<file path="src/rtl/input_vc_controller_pkg.sv">
// Shared definitions for the per-VC input controller.
//   N / V          : router output-port count and VC count per port
//   FT_*           : two-bit flit type codes carried in the flit's top bits
//   ivc_state_e    : packet-sequencing FSM state encoding (2 bits)
//   is_head_type / is_tail_type : flit type classification helpers
package input_vc_controller_pkg;

    localparam int N = 5;
    localparam int V = 4;

    localparam logic [1:0] FT_BODY   = 2'b00;
    localparam logic [1:0] FT_HEAD   = 2'b01;
    localparam logic [1:0] FT_TAIL   = 2'b10;
    localparam logic [1:0] FT_SINGLE = 2'b11;

    typedef enum logic [1:0] {
        ST_IDLE     = 2'd0,
        ST_ROUTING  = 2'd1,
        ST_VC_ALLOC = 2'd2,
        ST_ACTIVE   = 2'd3
    } ivc_state_e;

    // Head and single both open a packet.
    function automatic logic is_head_type(input logic [1:0] t);
        return (t == FT_HEAD) || (t == FT_SINGLE);
    endfunction

    // Tail and single both close a packet.
    function automatic logic is_tail_type(input logic [1:0] t);
        return (t == FT_TAIL) || (t == FT_SINGLE);
    endfunction

endpackage

</file>
<file path="src/rtl/input_vc_controller_ivc_fifo.sv">
// ivc_fifo: circular flit buffer.
//   push/din   : write request and data (accepted when not full, or when
//                a pop happens in the same cycle)
//   pop        : read request (ignored while empty)
//   dout       : head entry, combinational; undefined while empty
//   full/empty : occupancy flags
//   count      : number of stored entries, 0..DEPTH
module ivc_fifo #(
    parameter int DEPTH = 4,
    parameter int W     = 34
) (
    input  logic                       clk,
    input  logic                       rstn,
    input  logic                       push,
    input  logic                       pop,
    input  logic [W-1:0]               din,
    output logic [W-1:0]               dout,
    output logic                       full,
    output logic                       empty,
    output logic [$clog2(DEPTH):0]     count
);

    localparam int AW = $clog2(DEPTH);

    logic [W-1:0]  mem [DEPTH];
    logic [AW-1:0] wr_ptr;
    logic [AW-1:0] rd_ptr;
    logic [AW:0]   cnt;
    logic          push_ok;
    logic          pop_ok;

    assign empty   = (cnt == '0);
    assign full    = (cnt == (AW+1)'(DEPTH));
    assign count   = cnt;
    assign dout    = mem[rd_ptr];
    assign pop_ok  = pop && !empty;
    // A full buffer still takes a write when the head leaves in the same cycle.
    assign push_ok = push && (!full || pop_ok);

    // Storage carries no reset; contents are meaningless until written.
    always_ff @(posedge clk) begin
        if (push_ok) begin
            mem[wr_ptr] <= din;
        end
    end

    // Pointers wrap naturally because DEPTH is a power of two.
    always_ff @(posedge clk or negedge rstn) begin
        if (!rstn) begin
            wr_ptr <= '0;
            rd_ptr <= '0;
            cnt    <= '0;
        end else begin
            if (push_ok) wr_ptr <= wr_ptr + AW'(1);
            if (pop_ok)  rd_ptr <= rd_ptr + AW'(1);
            case ({push_ok, pop_ok})
                2'b10:   cnt <= cnt + (AW+1)'(1);
                2'b01:   cnt <= cnt - (AW+1)'(1);
                default: cnt <= cnt;
            endcase
        end
    end

endmodule

</file>
<file path="src/rtl/input_vc_controller.sv">
// input_vc_controller: per-(input port, VC) front end of the router.
// Buffers link flits, presents the head destination to route computation,
// registers the route, then walks the packet through VC and switch
// allocation, returning one credit upstream per forwarded flit.
//   inFlit/inValid             : flit write from the link
//   creditOut                  : registered one-cycle credit per popped flit
//   dst                        : head flit destination, to rc
//   candidateOutPort/VC        : route result from rc
//   vaReq/vaReqPort/vaReqVC    : VC allocation request and registered route
//   vaGrant/vaGrantVC          : VC allocation result
//   saReq/saGrant              : switch allocation request/grant (grant pops)
//   outFlit/outValid           : head flit and its switch-traversal strobe
//   outPort/outVC              : route and VC held for the current packet
//   errOverflow                : sticky, a write arrived while full
//   fsmState                   : current sequencing state, for observation
// Handshake: saGrant pops only in ACTIVE with data buffered; outValid is
// that same qualified grant, combinational, and creditOut follows it by
// exactly one cycle. vaGrant counts only while vaReq is high.
module input_vc_controller
    import input_vc_controller_pkg::*;
#(
    parameter int DEPTH  = 4,
    parameter int FLIT_W = 34
) (
    input  logic              clk,
    input  logic              rstn,
    input  logic [FLIT_W-1:0] inFlit,
    input  logic              inValid,
    output logic              creditOut,
    output logic [7:0]        dst,
    input  logic [N-1:0]      candidateOutPort,
    input  logic [V-1:0]      candidateOutVC,
    output logic              vaReq,
    output logic [N-1:0]      vaReqPort,
    output logic [V-1:0]      vaReqVC,
    input  logic              vaGrant,
    input  logic [V-1:0]      vaGrantVC,
    output logic              saReq,
    input  logic              saGrant,
    output logic [FLIT_W-1:0] outFlit,
    output logic              outValid,
    output logic [N-1:0]      outPort,
    output logic [V-1:0]      outVC,
    output logic              errOverflow,
    output ivc_state_e        fsmState
);

    ivc_state_e                 state;
    ivc_state_e                 state_nx;
    logic [FLIT_W-1:0]          head_flit;
    logic [1:0]                 head_type;
    logic                       fifo_full;
    logic                       fifo_empty;
    logic [$clog2(DEPTH):0]     fifo_count;
    logic                       pop;

    ivc_fifo #(
        .DEPTH (DEPTH),
        .W     (FLIT_W)
    ) u_fifo (
        .clk   (clk),
        .rstn  (rstn),
        .push  (inValid),
        .pop   (pop),
        .din   (inFlit),
        .dout  (head_flit),
        .full  (fifo_full),
        .empty (fifo_empty),
        .count (fifo_count)
    );

    assign head_type = head_flit[FLIT_W-1:FLIT_W-2];
    assign dst       = head_flit[7:0];
    assign outFlit   = head_flit;
    assign fsmState  = state;

    // State register
    always_ff @(posedge clk or negedge rstn) begin
        if (!rstn) state <= ST_IDLE;
        else       state <= state_nx;
    end

    // Next state. A non-head flit at the head in IDLE simply stalls here.
    always_comb begin
        state_nx = state;
        case (state)
            ST_IDLE:     if (!fifo_empty && is_head_type(head_type)) state_nx = ST_ROUTING;
            ST_ROUTING:  state_nx = ST_VC_ALLOC;
            ST_VC_ALLOC: if (vaGrant) state_nx = ST_ACTIVE;
            ST_ACTIVE:   if (pop && is_tail_type(head_type)) state_nx = ST_IDLE;
            default:     state_nx = ST_IDLE;
        endcase
    end

    // Outputs decoded from state
    always_comb begin
        vaReq    = 1'b0;
        saReq    = 1'b0;
        pop      = 1'b0;
        outValid = 1'b0;
        case (state)
            ST_VC_ALLOC: vaReq = 1'b1;
            ST_ACTIVE: begin
                saReq    = (fifo_count != '0);
                pop      = saGrant && !fifo_empty;
                outValid = pop;
            end
            default: ;
        endcase
    end

    // Route/VC registers, credit return and overflow flag
    always_ff @(posedge clk or negedge rstn) begin
        if (!rstn) begin
            vaReqPort   <= '0;
            vaReqVC     <= '0;
            outPort     <= '0;
            outVC       <= '0;
            creditOut   <= 1'b0;
            errOverflow <= 1'b0;
        end else begin
            if (state == ST_ROUTING) begin
                vaReqPort <= candidateOutPort;
                vaReqVC   <= candidateOutVC;
                outPort   <= candidateOutPort;
            end
            if (state == ST_VC_ALLOC && vaGrant) begin
                outVC <= vaGrantVC;
            end
            creditOut <= pop;
            // The write is dropped by the buffer; only a simultaneous pop makes room.
            if (inValid && fifo_full && !pop) begin
                errOverflow <= 1'b1;
            end
        end
    end

endmodule
</file>
<file path="config.mk">
export PLATFORM = asap7
export DESIGN_NAME = input_vc_controller
export DESIGN_NICKNAME = d
export VERILOG_FILES = /design/src/rtl/input_vc_controller_pkg.sv /design/src/rtl/input_vc_controller_ivc_fifo.sv /design/src/rtl/input_vc_controller.sv
export SDC_FILE = /design/constraint.sdc
export NUM_CORES = 1
export LEC_CHECK = 0
export BUFFER_PORTS_ARGS = -buffer_cell BUFx3_ASAP7_75t_R
export CAP_MARGIN = 40
export CORE_MARGIN = 1.2
export CORE_UTILIZATION = 30
export CORNER = BC
export DETAILED_ROUTE_END_ITERATION = 16
export PLACE_DENSITY_LB_ADDON = 0.2
export SLEW_MARGIN = 20
export SYNTH_ARGS = -nofsm -noshare
export SYNTH_HDL_FRONTEND = slang
export SYNTH_HIERARCHICAL = 1
export SYNTH_MINIMUM_KEEP_SIZE = 0
export SYNTH_SLANG_ARGS = --single-unit
</file>
<file path="constraint.sdc">
# times in ps, capacitances in fF
create_clock -name clk -period 230 [get_ports clk]
set_input_delay 0 -clock clk [delete_from_list [all_inputs] [get_ports clk]]
set_output_delay 0 -clock clk [all_outputs]
set_load 10 [all_outputs]
</file>
* Word level (Yosys, flattened, before mapping)
Memory sizes are Yosys's and may differ from the RTL's.
Index checks and enable logic that the tools add are counted.
** Cells by class
- Add/sub/neg operators :: 4
- Multipliers :: 0
- Div/mod/pow operators :: 0
- $lt $le $gt $ge :: 0
- Eq/ne operators :: 12
- Shift operators :: 0
- Muxes and demuxes :: 10
- Bitwise operators :: 0
- Reduce and logical (&&, ||, !) cells :: 19
** Operators with widths (count)
- 2-bit == test, second input constant :: 5
- 1-bit logical AND :: 8
- 2-bit one-hot mux with 4 select lines :: 1
- 2-bit by 1-bit == test with 1-bit output, second input constant :: 3
- 2-bit two-way mux :: 3
- 2-bit != test, second input constant :: 3
- 3-bit one-hot mux with 2 select lines :: 1
- 1-bit two-way mux :: 5
- 2-bit by 1-bit adder with 2-bit output, second input constant :: 2
- 3-bit by 1-bit adder with 3-bit output, second input constant :: 1
- 3-bit == test, second input constant :: 1
- 1-bit logical NOT :: 3
- 3-bit logical NOT :: 1
- 1-bit logical OR :: 3
- 3-bit AND reduction :: 1
- 3-bit nonzero test :: 1
- 3-bit by 1-bit subtractor with 3-bit output, second input constant :: 1
- 2-bit logical NOT :: 1
- 2-bit nonzero test :: 1
** Word-level totals
- Register bits after elaboration :: 24
- Latch bits :: 0
- Memory bits (writable) :: 136
- ROM bits :: 0
- Input bits :: 52
- Memories kept :: 1
** Memory list
- u_fifo.mem :: words 4, bits a word 34, read ports 1, clocked after memory_dff 0, wr ports 1, RTL line input_vc_controller_ivc_fifo.sv:25 : logic [W-1:0] mem [DEPTH];

* Depth between registers and ports, before layout
Gate-level depths: netlist of the first run.
- Depth in word-level cells :: 9
- Mapped depth :: 10
- Depth with buffers taken out :: 7

* Modules after synthesis
Netlist of the first run, hierarchy kept.
** By module, submodules not included
- ivc_fifo :: instances 1, cells an instance 753, area each 96.272 sq um, seq. area each 42.311 sq um
- input_vc_controller :: instances 1, cells an instance 98, area each 13.107 sq um, seq. area each 6.444 sq um

* Least setup slack after synthesis of the first run
No wires, ideal clock.
- Kind :: register to register
- Start point :: register u_fifo.cnt[0] (netlist: u_fifo/count[0])
- End point :: memory u_fifo.mem[1][24]
- Library setup time :: 15.0 ps
- Arrival time :: 242.1 ps
- Required time :: 215.0 ps
- Setup slack :: -27.1 ps
- Stages on the path, launching flop included :: 10
- Clock period less this slack :: 257.1 ps
- Cell sequence :: DFFASRHQNx1 -> AND3x1 -> INVx1 -> AND3x2 -> OR2x6 -> OA211x2 -> BUFx6f -> BUFx6f -> AND3x1 -> AO21x2
** On the way
- Word-level cells in the longest chain between the ends :: 9
- Elaborated cells between the ends (all ways) :: 11
- Classes of those cells :: eq/ne: 1; mux: 3; reduce/logical: 7
** Ends and longest elaborated chain
- start, declared :: RTL line input_vc_controller_ivc_fifo.sv:28 : logic [AW:0] cnt;
- start signal, assigned :: RTL line input_vc_controller_ivc_fifo.sv:57 : 2'b10: cnt <= cnt + (AW+1)'(1);
- start signal, assigned :: RTL line input_vc_controller_ivc_fifo.sv:58 : 2'b01: cnt <= cnt - (AW+1)'(1);
- start signal, assigned :: RTL line input_vc_controller_ivc_fifo.sv:59 : default: cnt <= cnt;
- 3-bit logical NOT :: RTL line input_vc_controller_ivc_fifo.sv:32 : assign empty = (cnt == '0);
- via fifo_empty :: RTL line input_vc_controller.sv:53 : logic fifo_empty;
- 1-bit logical NOT :: RTL line input_vc_controller.sv:105 : pop = saGrant && !fifo_empty;
- 1-bit logical AND :: RTL line input_vc_controller.sv:105
- 1-bit two-way mux
- via outValid :: RTL line input_vc_controller.sv:41 : output logic outValid,
- 1-bit logical AND :: RTL line input_vc_controller_ivc_fifo.sv:36 : assign pop_ok = pop && !empty;
- 1-bit logical OR :: RTL line input_vc_controller_ivc_fifo.sv:38 : assign push_ok = push && (!full || pop_ok);
- 1-bit logical AND :: RTL line input_vc_controller_ivc_fifo.sv:38
- 1-bit two-way mux :: RTL line input_vc_controller_ivc_fifo.sv:42 : if (push_ok) begin
- 1-bit two-way mux (implied by the code) :: RTL line input_vc_controller_ivc_fifo.sv:43 : mem[wr_ptr] <= din;
- end, declared :: RTL line input_vc_controller_ivc_fifo.sv:25
The timed path passes the listed nets, and every way through them passes these cells.

* Worst setup path in the final report of the first run
- Start point :: register u_fifo.rd_ptr[0]
- End point :: output port outFlit[23]
** On the way
- Word-level cells in the longest chain between the ends :: 1
** Ends and longest elaborated chain
- start, declared :: RTL line input_vc_controller_ivc_fifo.sv:27 : logic [AW-1:0] rd_ptr;
- start signal, assigned :: RTL line input_vc_controller_ivc_fifo.sv:55 : if (pop_ok) rd_ptr <= rd_ptr + AW'(1);
- memory 4 x 34 bit
- end, declared :: RTL line input_vc_controller.sv:40 : output logic [FLIT_W-1:0] outFlit,
Every way passes these cells.

==> results of run 1 <==
worst max path at each step:
stage	from	end	slack (ps)	cells past startpoint
floorplan	u_fifo/count[0]	u_fifo/mem[1][10]	-15	9
global placement	u_fifo/count[2]	u_fifo/mem[1][22]	11	8
detailed placement	u_fifo/count[1]	u_fifo/mem[0][19]	11	8
CTS	u_fifo/rd_ptr[0]	outFlit[32]	-8	6
global route	u_fifo/rd_ptr[0]	outFlit[32]	-15	6
finish	u_fifo/rd_ptr[0]	outFlit[23]	-5	6
cell usage after synthesis, drive strengths merged:
| master | instances | share of area (%) |
|---|---|---|
| AO21 | 183 | 15 |
| DFFHQN | 136 | 36 |
| NOR2 | 105 | 8.4 |
| INV | 98 | 4.0 |
| BUF | 76 | 7.1 |
| NAND2 | 73 | 5.9 |
| AND3 | 47 | 3.8 |
| OA211 | 39 | 4.2 |
| OA21 | 38 | 3.5 |
| DFFASRHQN | 24 | 8.3 |
| AND4 | 5 | 0.53 |
| OR3 | 5 | 0.41 |
| XNOR2 | 5 | 0.73 |
| AND2 | 4 | 0.32 |
| OAI21 | 4 | 0.43 |
| AOI21 | 2 | 0.21 |
| OR2 | 2 | 0.24 |
| TIEHI | 2 | 0.080 |
| AO32 | 1 | 0.11 |
| OR4 | 1 | 0.093 |
| OR5 | 1 | 0.11 |
metal layers:
| layer | vias to the layer above | GRT usage, % | part of all wire, % |
|---|---|---|---|
| M7 | - | 0 | 0 |
| M6 | 0 | 0 | 0 |
| M5 | 0 | 1.82 | 2.5 |
| M4 | 79 | 1.81 | 4.9 |
| M3 | 293 | 13.1 | 47 |
| M2 | 4505 | 16.1 | 45 |
| M1 | 3483 | - | - |
state kept, by name, summed over array words and instances, names as in the netlist:
name           count
creditOut          1
errOverflow        1
fsmState           2
outPort            5
outVC              4
u_fifo/count       3
u_fifo/mem       136
u_fifo/rd_ptr      2
u_fifo/wr_ptr      2
vaReqVC            4
worst max-delay path, stage by stage (launching register included):
cell and delay, ps:
DFFASRHQNx1 53, BUFx6f 23, BUFx12f 17, NAND2x1 7
OA211x2 26, AO21x1 19, BUFx6f 17
through the flow:
step,cell area (µm²),TNS (ps)
finish,151,-61.4
global route,151,-479
CTS,149,-224
detailed placement,122,0
global placement,122,0
floorplan,114,-1077
power groups by stage:
| stage | Sequential (µW) | Clock [µW] | Combinational [µW] |
|---|---|---|---|
| floorplan | 2390 | 0 | 3990 |
| finish | 2380 | 1090 | 5190 |
| detailed placement | 2410 | 0 | 4590 |
| global route | 2410 | 1140 | 5390 |
| CTS | 2380 | 1110 | 5160 |
| global placement | 2410 | 0 | 4580 |
layout make-up:
class / count / area, µm²
Clock inverter: 10 / 1.44
Tie cell: 24 / 1.05
Timing Repair Buffer: 407 / 36.0
Multi-Input combinational cell: 515 / 50.1
Sequential cell: 160 / 48.8
Fill cell: 1833 / 209
Clock buffer: 22 / 4.78
Tap cell: 140 / 4.08
Inverter: 98 / 4.39
cell families after synthesis:
logic type	after synthesis	share of synthesized area, %
other	2	0.0800
buffers and inverters	174	11.1
xor gates and xnor gates	5	0.733
DFF	160	44.6
and+or+nand+nor	243	19.8
AOI/OAI and AO/OA	267	23.6
what timing repair did:
item	CTS	global route
pin swaps	0	1
endpoints found under the setup margin	39	42
hold buffers	229	12
hold endpoints to repair	181	9
setup buffers	6	2
gates cloned	6	0
gates resized for setup	91	17
==> results.md, run 1 <==
* Outcome: finished, violations left
* Failing checks: negative setup slack
* Routed wl M3 at around 1200 µm
* H-tree Lvls at 4
* Worst EP required at around 230 ps
* Cells on Worst Hold Path at 6
* Sw Pwr at 3610 µW
* Proportion of power drawn by flip-flops and latches at between 20% and 30%
* Combinational share of power at roughly 60%
* Clk buf depth at 2
* Worst hold endpoint: u_fifo/mem[2][1]
* Critical-path maximum fanout at 16
* Full die area at around 460 µm²
* Unrepaired setup endpoints after global routing: yes
* Placed Cells at between 1k and 1.5k
* Critical Path End Type: output pin
* Vias at approximately 8.4k
* Synth Warn # at 33
* Routed Antenna Nets at 0
* Final net count at 1275
* Final setup vio count at 25
* Final hold vios at 0
* Post-Synthesis Cells at roughly 850
* Final Wtd Congestion at 0.512
* Setup Skew at around 3.4 ps
* I/O Pins at roughly 120
* Clock sinks at 160
* Kind of critical path: reg2out
* Post-layout minimum cycle time at approximately 240 ps
* Reg clk slew, reported paths at around 13 ps
* FF-to-FF Start: u_fifo/count[1]
* Clock Latency Late Sink at 63 ps
* Reg-to-reg setup timing slack at between 8 and 9 ps
* Rows at 70
* GRT Overall Usage at under 10%
* Distinct cells, synth at 31
* CTS Root Cell: BUFx4
* Sw Share at between 40% and 50%
* Worst setup SP type: flop
* Final worst slack at -5.35 ps
* PwrDens at 57500 nW/µm²
* Clock Power Share at between 10% and 20%
* Pwr Total at just under 9000 µW
* Die width at between 20 and 25 µm
* Worst-Margin Slew at between 80 and 90 ps
* Max VDD drop at ~11 mV
* Diodes inserted at 0
* Iter 0 DRT Violations at ~150
* M4 routed WL at around 130 µm
* Largest net degree at the start of global routing at 30
* Vias in the first global route at around 7.8k
* Leading cell type in the layout, fill and taps excluded: BUFx2
* Worst min-delay path class: in2reg
* Chip height at 21.5 µm
* P&R area growth vs syn at 37.7%
* Mean Syn Cell Area at about 0.13 µm²
* Worst EP arrival at roughly 240 ps
* Final core occ at a little over two fifths
* CTS tree: built
* Setup WS pre-CTS at 11.5 ps
* Hpwl dp at 1560 µm
* Worst hold slack at around 3.1 ps
* Gr ovfl total at 0
* Initial core utilization at between 30% and 40%
* 1st-pass router iterations at 4
* IO Port Bufs at roughly 120
* First-pass GRT wire length at 3940 µm
* Fin cells at roughly 1.4k
* MaxCap Viol Count at 0
* Synth Cell Area at about 110 µm²
* DRC Markers at 0
* Internal Power at 5050 µW
* Relative slew slack at between 70% and 80%
* Total routed wirelength at 2530 µm
* DR vias/cell at about 6.1
* Slew Limit Fails at 0
* Peak Freq at approximately 4200 MHz
* Sequential area share after synthesis at between 40% and 50%
* Leakage at approximately 0.092 µW
* Core area at approximately 360 µm²
* Final worst-path cycle share at 102%
* Share of post-route cells with drive strength above 1 at roughly half
* Synthesis-stage register bit count at 160
* Hold Startpoint: inFlit[1]
* CTS buffer count at 17
* R2r worst-path depth at 9
* Routed M2 length at ~1100 µm
* Crit Reg-Reg Endpoint: u_fifo/mem[3][16]
* Most frequent cells in the layout: BUFx2 (242), DFFHQNx1 (136), AO21x1 (134), BUFx3 (107), INVx1 (95)
* WL/cell at roughly 1.8 µm
Note: power is estimated with default switching activity, not from simulation.
==> inputs of run 2 (changes only) <==
==> constraint.sdc (replaced) <==
# times in ps, capacitances in fF
create_clock -name clk -period 250 [get_ports clk]
set_input_delay 0 -clock clk [delete_from_list [all_inputs] [get_ports clk]]
set_output_delay 0 -clock clk [all_outputs]
set_load 10 [all_outputs]
==> run 2 against run 1 <==
Net effect: the flow now finishes without violations; hold slack worse by 1.0 ps; global-route usage down 0.38 points; combinational power fell by 13%; total power down 12%; flip-flop and latch count is the same; clock-buffer cell count up 2; final area shrank 2.0%; clock skew grew 0.57 ps.
==> results.md, run 2 (synthesized netlist as in run 1, its figures left out) <==
* Relative slew slack at 71.8% (-2.6 points)
* Most frequent cells in the layout: BUFx2 (272), BUFx3 (149), AO21x1 (140), DFFHQNx1 (136), NOR2x1 (105)
* CP Launch Point: u_fifo/count[0]
* Vias in the first global route at 7623 (-2.6%)
* MaxCap Viol Count at 0 (unchanged)
* Share of post-route cells with drive strength above 1 at 48.3% (-1.3 points)
* M4 routed WL at 121 µm (-3.2%)
* Most flops, register: u_fifo/mem
* I/O Pins at 119 (unchanged)
* Worst setup path endpoint: u_fifo/mem[3][18]
* M3 track demand over resource at 12.5% (-0.56 points)
* Setup Skew at 3.93 ps (+0.574 ps)
* Worst EP required at 306 ps (+76 ps)
* P&R area growth vs syn at 35.0%
* GRT Overall Usage at 6.34% (-0.38 points)
* Critical Path End Type: flop
* Routed wl M3 at 1190 µm (-1.0%)
* Max VDD drop at 8.88 mV (-21%)
* Kind of critical path: reg2reg
* Biggest regs: u_fifo/mem x136, outPort x5
* Routed Antenna Nets at 0 (unchanged)
* CTS tree: built
* Placed Cells at 1082 (-0.64%)
* Final Wtd Congestion at 0.519 (+1.5%)
* Initial core utilization at 30.4% (unchanged)
* DR vias/cell at 6.03 (-0.68%)
* Worst min-delay path class: in2async
* Iter 0 DRT Violations at 118 (-20%)
* Final hold vios at 0 (unchanged)
* Outcome: completed
* Leading cell type in the layout, fill and taps excluded: BUFx2
* DRC Markers at 0 (unchanged)
* Reg-to-reg setup timing slack at 8 ps (about the same)
* Worst-Margin Slew at 90.1 ps (+8.25 ps)
* FF-to-FF Start: u_fifo/count[0]
* CTS buffer count at 17 (unchanged)
* Clk buf depth at 2 (unchanged)
* Clock Latency Late Sink at 63 ps (about the same)
* Critical-path maximum fanout at 25 (+9)
* Leakage at 0.0878 µW (-4.3%)
* R2r worst-path depth at 9 (unchanged)
* Clock sinks at 160 (unchanged)
* Peak Freq at a little over 4000 MHz
* Routed M2 length at 1060 µm (-6.9%)
* Largest net degree at the start of global routing at 69 (+130%)
* 1st-pass router iterations at 4 (unchanged)
* Final worst-path cycle share at between 90% and 100%
* Crit Reg-Reg Endpoint: u_fifo/mem[3][18]
* WL/cell at 1.75 µm (-4.6%)
* Final setup vio count at 0 (-100%)
* Chip height at 21.5 µm (unchanged)
* First-pass GRT wire length at 3750 µm (-4.9%)
* Rows at 70 (unchanged)
* H-tree Lvls at 4 (unchanged)
* Vias at 8460 (+1.2%)
* Hpwl dp at 1500 µm (-3.9%)
* Die width at 21.5 µm (unchanged)
* PwrDens at 51800 nW/µm² (-9.8%)
* Slew Limit Fails at 0 (unchanged)
* Post-layout minimum cycle time at 242 ps
* Worst setup SP type: flop
* Total routed wirelength at 2460 µm (-2.8%)
* Core area at 359 µm² (unchanged)
* Grt M4 use at 1.81% (unchanged)
* IO Port Bufs at 118 (unchanged)
* Full die area at 462 µm² (unchanged)
* CTS Root Cell: BUFx4
* Final net count at 1301 (+2.0%)
* Worst EP arrival at 298 ps (+63 ps)
* M2 usage at 14.4% (-1.6 points)
* Global route hottest layer: M2
* Final core occ at 41.1% (-0.84 points)
* Gr ovfl total at 0 (unchanged)
* Fin cells at 1402 (+1.9%)
* Diodes inserted at 0 (unchanged)
* Max reg flops at 136 (unchanged)
* Reg clk slew, reported paths at 14 ps (about the same)
run 2: cell type report:
class | instances | area, µm²
tie cells | 24 | 1.05
well taps | 140 | 4.08
flip-flops and latches | 160 | 48.8
inverters | 98 | 4.39
clock buffers | 24 | 4.90
fillers | 1826 | 212
repair buffers | 433 | 34.9
clock inverters | 8 | 0.962
multi-input cells | 515 | 48.6
run 2: routing by layer:
layer / vias up / part of all wire [%]
M6: 0 / 0
M4: 92 / 4.9
M1: 3535 / -
M3: 299 / 48
M5: 0 / 3.6
M7: - / 0
M2: 4534 / 43
run 2: worst min-delay path by stage:
stage	from	to	slack (ps)	cells past startpoint
floorplan	rstn	creditOut	-17	0
global placement	rstn	outPort[3]	7	1
finish	rstn	outPort[2]	2	6
global route	inFlit[1]	u_fifo/mem[0][1]	0.2	6
detailed placement	rstn	outPort[2]	6	1
CTS	candidateOutVC[1]	vaReqVC[1]	-44	3
run 2: stage by stage:
stage          cell area [µm²]  setup WS, ps  power [µW]  setup TNS [ps]  hold slack [ps]
2_1_floorplan              110         0.918        5730               0            -16.9
3_3_place_gp               120          15.9        6310               0             6.61
3_5_place_dp               120          15.6        6320               0             6.48
4_1_cts                    142          2.07        7520               0            -43.8
5_1_grt                    148        -0.531        7920          -0.531            0.189
6_report                   148          7.68        7650               0             2.12
run 2: what timing repair did:
item / 4_1_cts / 5_1_grt
hold endpoints to repair: 182 / 19
setup buffers: 0 / 15
cloned: 0 / 2
setup endpoints to repair: 16 / 31
resized for setup: 4 / 17
hold buffers: 225 / 46
run 2: where the power goes:
part	internal, µW	total, µW	leakage, µW	switching (µW)
Combinational	2030	4520	0.0586	2490
Sequential	1840	2160	0.0240	320
Clock	567	977	0.00524	410
run 2: critical path: stages (launching register included):
cell and delay, ps:
DFFASRHQNx1 43, AND3x1 22, INVx1 10, AND3x4 23, OR2x6 21, OA211x2 25
BUFx3 23, NOR2x1 15, AO21x1 14, BUFx2 13
==> inputs of run 3 (changes only) <==
--- a/config.mk
+++ b/config.mk
@@ -12,6 +12,7 @@
 export CORNER = BC
 export DETAILED_ROUTE_END_ITERATION = 16
 export PLACE_DENSITY_LB_ADDON = 0.2
+export SETUP_SLACK_MARGIN = 40.0
 export SLEW_MARGIN = 20
 export SYNTH_ARGS = -nofsm -noshare
 export SYNTH_HDL_FRONTEND = slang
==> run 3 against run 2 <==
Net effect: setup slack improved by 9.9 ps; final area rose by 5.7%; non-clock buffer count fell by 1; hold slack better by 0.49 ps; critical endpoint is now dst[4]; clock-buffer cell count did not move; first-iteration DRC count is 22% higher; critical path type is now reg2out; combinational power up 8.8%; sequential share of layout area down 1.8 points; final cell count decreased by 0.14%; clock skew up 0.48 ps; largest power group unchanged; register-to-register slack improved by 21 ps; die area unchanged.
==> results.md, run 3 (synthesized netlist as in run 1, its figures left out) <==
* Vias at 8613 (+1.8%)
* Outcome: completed
* Final worst-path cycle share at 92.9% (-4.0 points)
* Iter 0 DRT Violations at 144 (+22%)
* Vias in the first global route at 7873 (+3.3%)
* Final Wtd Congestion at 0.520 (+0.17%)
* M2 usage at 15.8% (+1.3 points)
* MaxCap Viol Count at 0 (unchanged)
* CTS Root Cell: BUFx4
* First-pass GRT wire length at 3930 µm (+4.8%)
* M3 track demand over resource at 13.1% (+0.54 points)
* Internal Power at 4650 µW (+4.7%)
* Clock Latency Late Sink at 65 ps (about the same)
* Proportion of power drawn by flip-flops and latches at 27.7% (-0.5 points)
* DRC Markers at 0 (unchanged)
* Worst EP arrival at 232 ps (-66 ps)
* Kind of critical path: reg2out
* Worst Path Buf+Inv at 3 (unchanged)
* Final net count at 1300 (-0.077%)
* Most flops, register: u_fifo/mem
* Sw Share at 42.2% (+0.22 points)
* CTS buffer count at 17 (unchanged)
* IO Port Bufs at 118 (unchanged)
* Peak Freq at 4300 MHz (+4.3%)
* Worst hold slack at 2.61 ps (+0.489 ps)
* Placed Cells at 1083 (+0.092%)
* Setup Skew at 4.41 ps (+0.483 ps)
* Biggest regs: u_fifo/mem x136, outPort x5
* Worst setup SP type: flop
* Clock Power Share at 11.2% (-1.6 points)
* Largest net degree at the start of global routing at 35 (-49%)
* H-tree Lvls at 4 (unchanged)
* Reg clk slew, reported paths at 12 ps (-2 ps)
* Chip height at 21.5 µm (unchanged)
* Post-layout minimum cycle time at 232 ps (-9.95 ps)
* Worst min-delay path class: in2async
* Diodes inserted at 0 (unchanged)
* PwrDens at 51600 nW/µm² (-0.56%)
* Relative slew slack at 73.0% (+1.2 points)
* Fin cells at 1400 (-0.14%)
* Grt M4 use at 1.91% (+0.10 points)
* Top delay family on crit path: buffers and inverters
* Clk buf depth at 2 (unchanged)
* Initial core utilization at 30.4% (unchanged)
* Hpwl dp at 1570 µm (+4.7%)
* Rows at 70 (unchanged)
* Most frequent cells in the layout: BUFx2 (241), AO21x1 (137), DFFHQNx1 (136), BUFx3 (114), INVx1 (94)
* Worst-Margin Slew at 86.3 ps (-3.78 ps)
* Full die area at 462 µm² (unchanged)
* GRT Overall Usage at 6.68% (+0.34 points)
* Unrepaired setup endpoints after global routing: yes
* Combinational share of power at 61.1% (+2.1 points)
* Share of post-route cells with drive strength above 1 at 53.3% (+5.0 points)
* Slowest stage cell, crit path: DFFASRHQNx1
* DR vias/cell at 6.15 (+2.0%)
* Global route hottest layer: M2
* Peak per-stage delay on the critical path at 42 ps (about the same)
* Clock sinks at 160 (unchanged)
* 1st-pass router iterations at 4 (unchanged)
* Max reg flops at 136 (unchanged)
* Pwr Total at 8050 µW (+5.1%)
* I/O Pins at 119 (unchanged)
* Die width at 21.5 µm (unchanged)
* Final hold vios at 0 (unchanged)
* Leading cell type in the layout, fill and taps excluded: BUFx2
* Critical-path maximum fanout at 22 (-12%)
* Slew Limit Fails at 0 (unchanged)
* Sw Pwr at 3400 µW (+5.7%)
* Worst EP required at 250 ps (-56 ps)
* Gr ovfl total at 0 (unchanged)
* CTS tree: built
* P&R area growth vs syn at 42.7%
* Core area at 359 µm² (unchanged)
* Critical Path End Type: output pin
* Final setup vio count at 0 (unchanged)
* Leakage at 0.0986 µW (+12%)
* Routed Antenna Nets at 0 (unchanged)
* Fillers at 1847 (+1.2%)
* Critical Path, Cell by Cell: BUFx10 > BUFx12f > NAND2x1 > OA211x2 > AO21x1 > BUFx4f
* Max VDD drop at 10.5 mV (+18%)
* TNS Setup at 0 ps (unchanged)
* WL/cell at 1.97 µm (+12%)
* Total routed wirelength at 2750 µm (+12%)
==> run 3: cell count changes in the layout (fill, tap and decap cells not counted), sizes merged <==
cell     delta
CKINVDC     -1
BUF         -1
==> run 3: worst paths after layout <==
| kind | startpoint | endpoint | slack, ps | cells after the start |
|---|---|---|---|---|
| max in group asynchronous | rstn | u_fifo/count[0] | 220 | 6 |
| hold / removal | rstn | outPort[0] | 3 | 6 |
| hold reg to reg | u_fifo/mem[1][0] | u_fifo/mem[1][0] | 45 | 2 |
| setup reg to reg | u_fifo/count[1] | u_fifo/mem[1][28] | 29 | 10 |
| min in group clk | vaGrantVC[3] | outVC[3] | 4 | 7 |
| setup / recovery | u_fifo/rd_ptr[0] | dst[4] | 18 | 6 |
==> run 3: per-stage QoR <==
stage               worst slack (ps)  utilization, %  cell area (µm²)
finish                          17.6            43.5              156
global route                    5.36            43.5              156
CTS                             16.4            41.3              148
detailed placement              22.9            34.1              122
global placement                24.9            34.1              122
floorplan                       5.16               -              115
==> run 3: final cells by class <==
cell class                      instances  area [µm²]  share of cell area, %
Clock inverter                          7       0.598                  0.383
Inverter                               98        4.42                   2.83
Tie cell                               24        1.05                  0.672
Sequential cell                       160        48.8                   31.2
Timing Repair Buffer                  432        40.5                   26.0
Tap cell                              140        4.08                   2.62
Clock buffer                           24        4.49                   2.88
Multi-Input combinational cell        515        52.2                   33.4
==> run 3: power by group through the flow <==
| stage | sequential, µW | clock, µW | combinational, µW |
|---|---|---|---|
| 2_1_floorplan | 2220 | 0 | 3710 |
| 3_3_place_gp | 2250 | 0 | 4210 |
| 3_5_place_dp | 2250 | 0 | 4220 |
| 4_1_cts | 2210 | 912 | 4610 |
| 5_1_grt | 2260 | 943 | 5090 |
| 6_report | 2230 | 899 | 4920 |
==> run 3: metal layers <==
metal  routed length [µm]  vias up
M1                      -     3532
M2                   1230     4704
M3                   1310      298
M4                    137       79
M5                     71        0
M6                      0        0
M7                      0        -
==> run 3: worst min-delay path, stage by stage <==
cell and delay, ps:
BUFx2 10, BUFx2 11, BUFx2 12, BUFx3 11, BUFx2 11, BUFx2 36
==> run 3: what timing repair did <==
item | in CTS | in global routing
gates cloned | 9 | 16
endpoints found under the hold margin | 181 | 7
setup buffers | 13 | 11
setup endpoints to repair | 173 | 156
resized for setup | 65 | 96
hold buffers | 229 | 8
pin swaps | 4 | 2
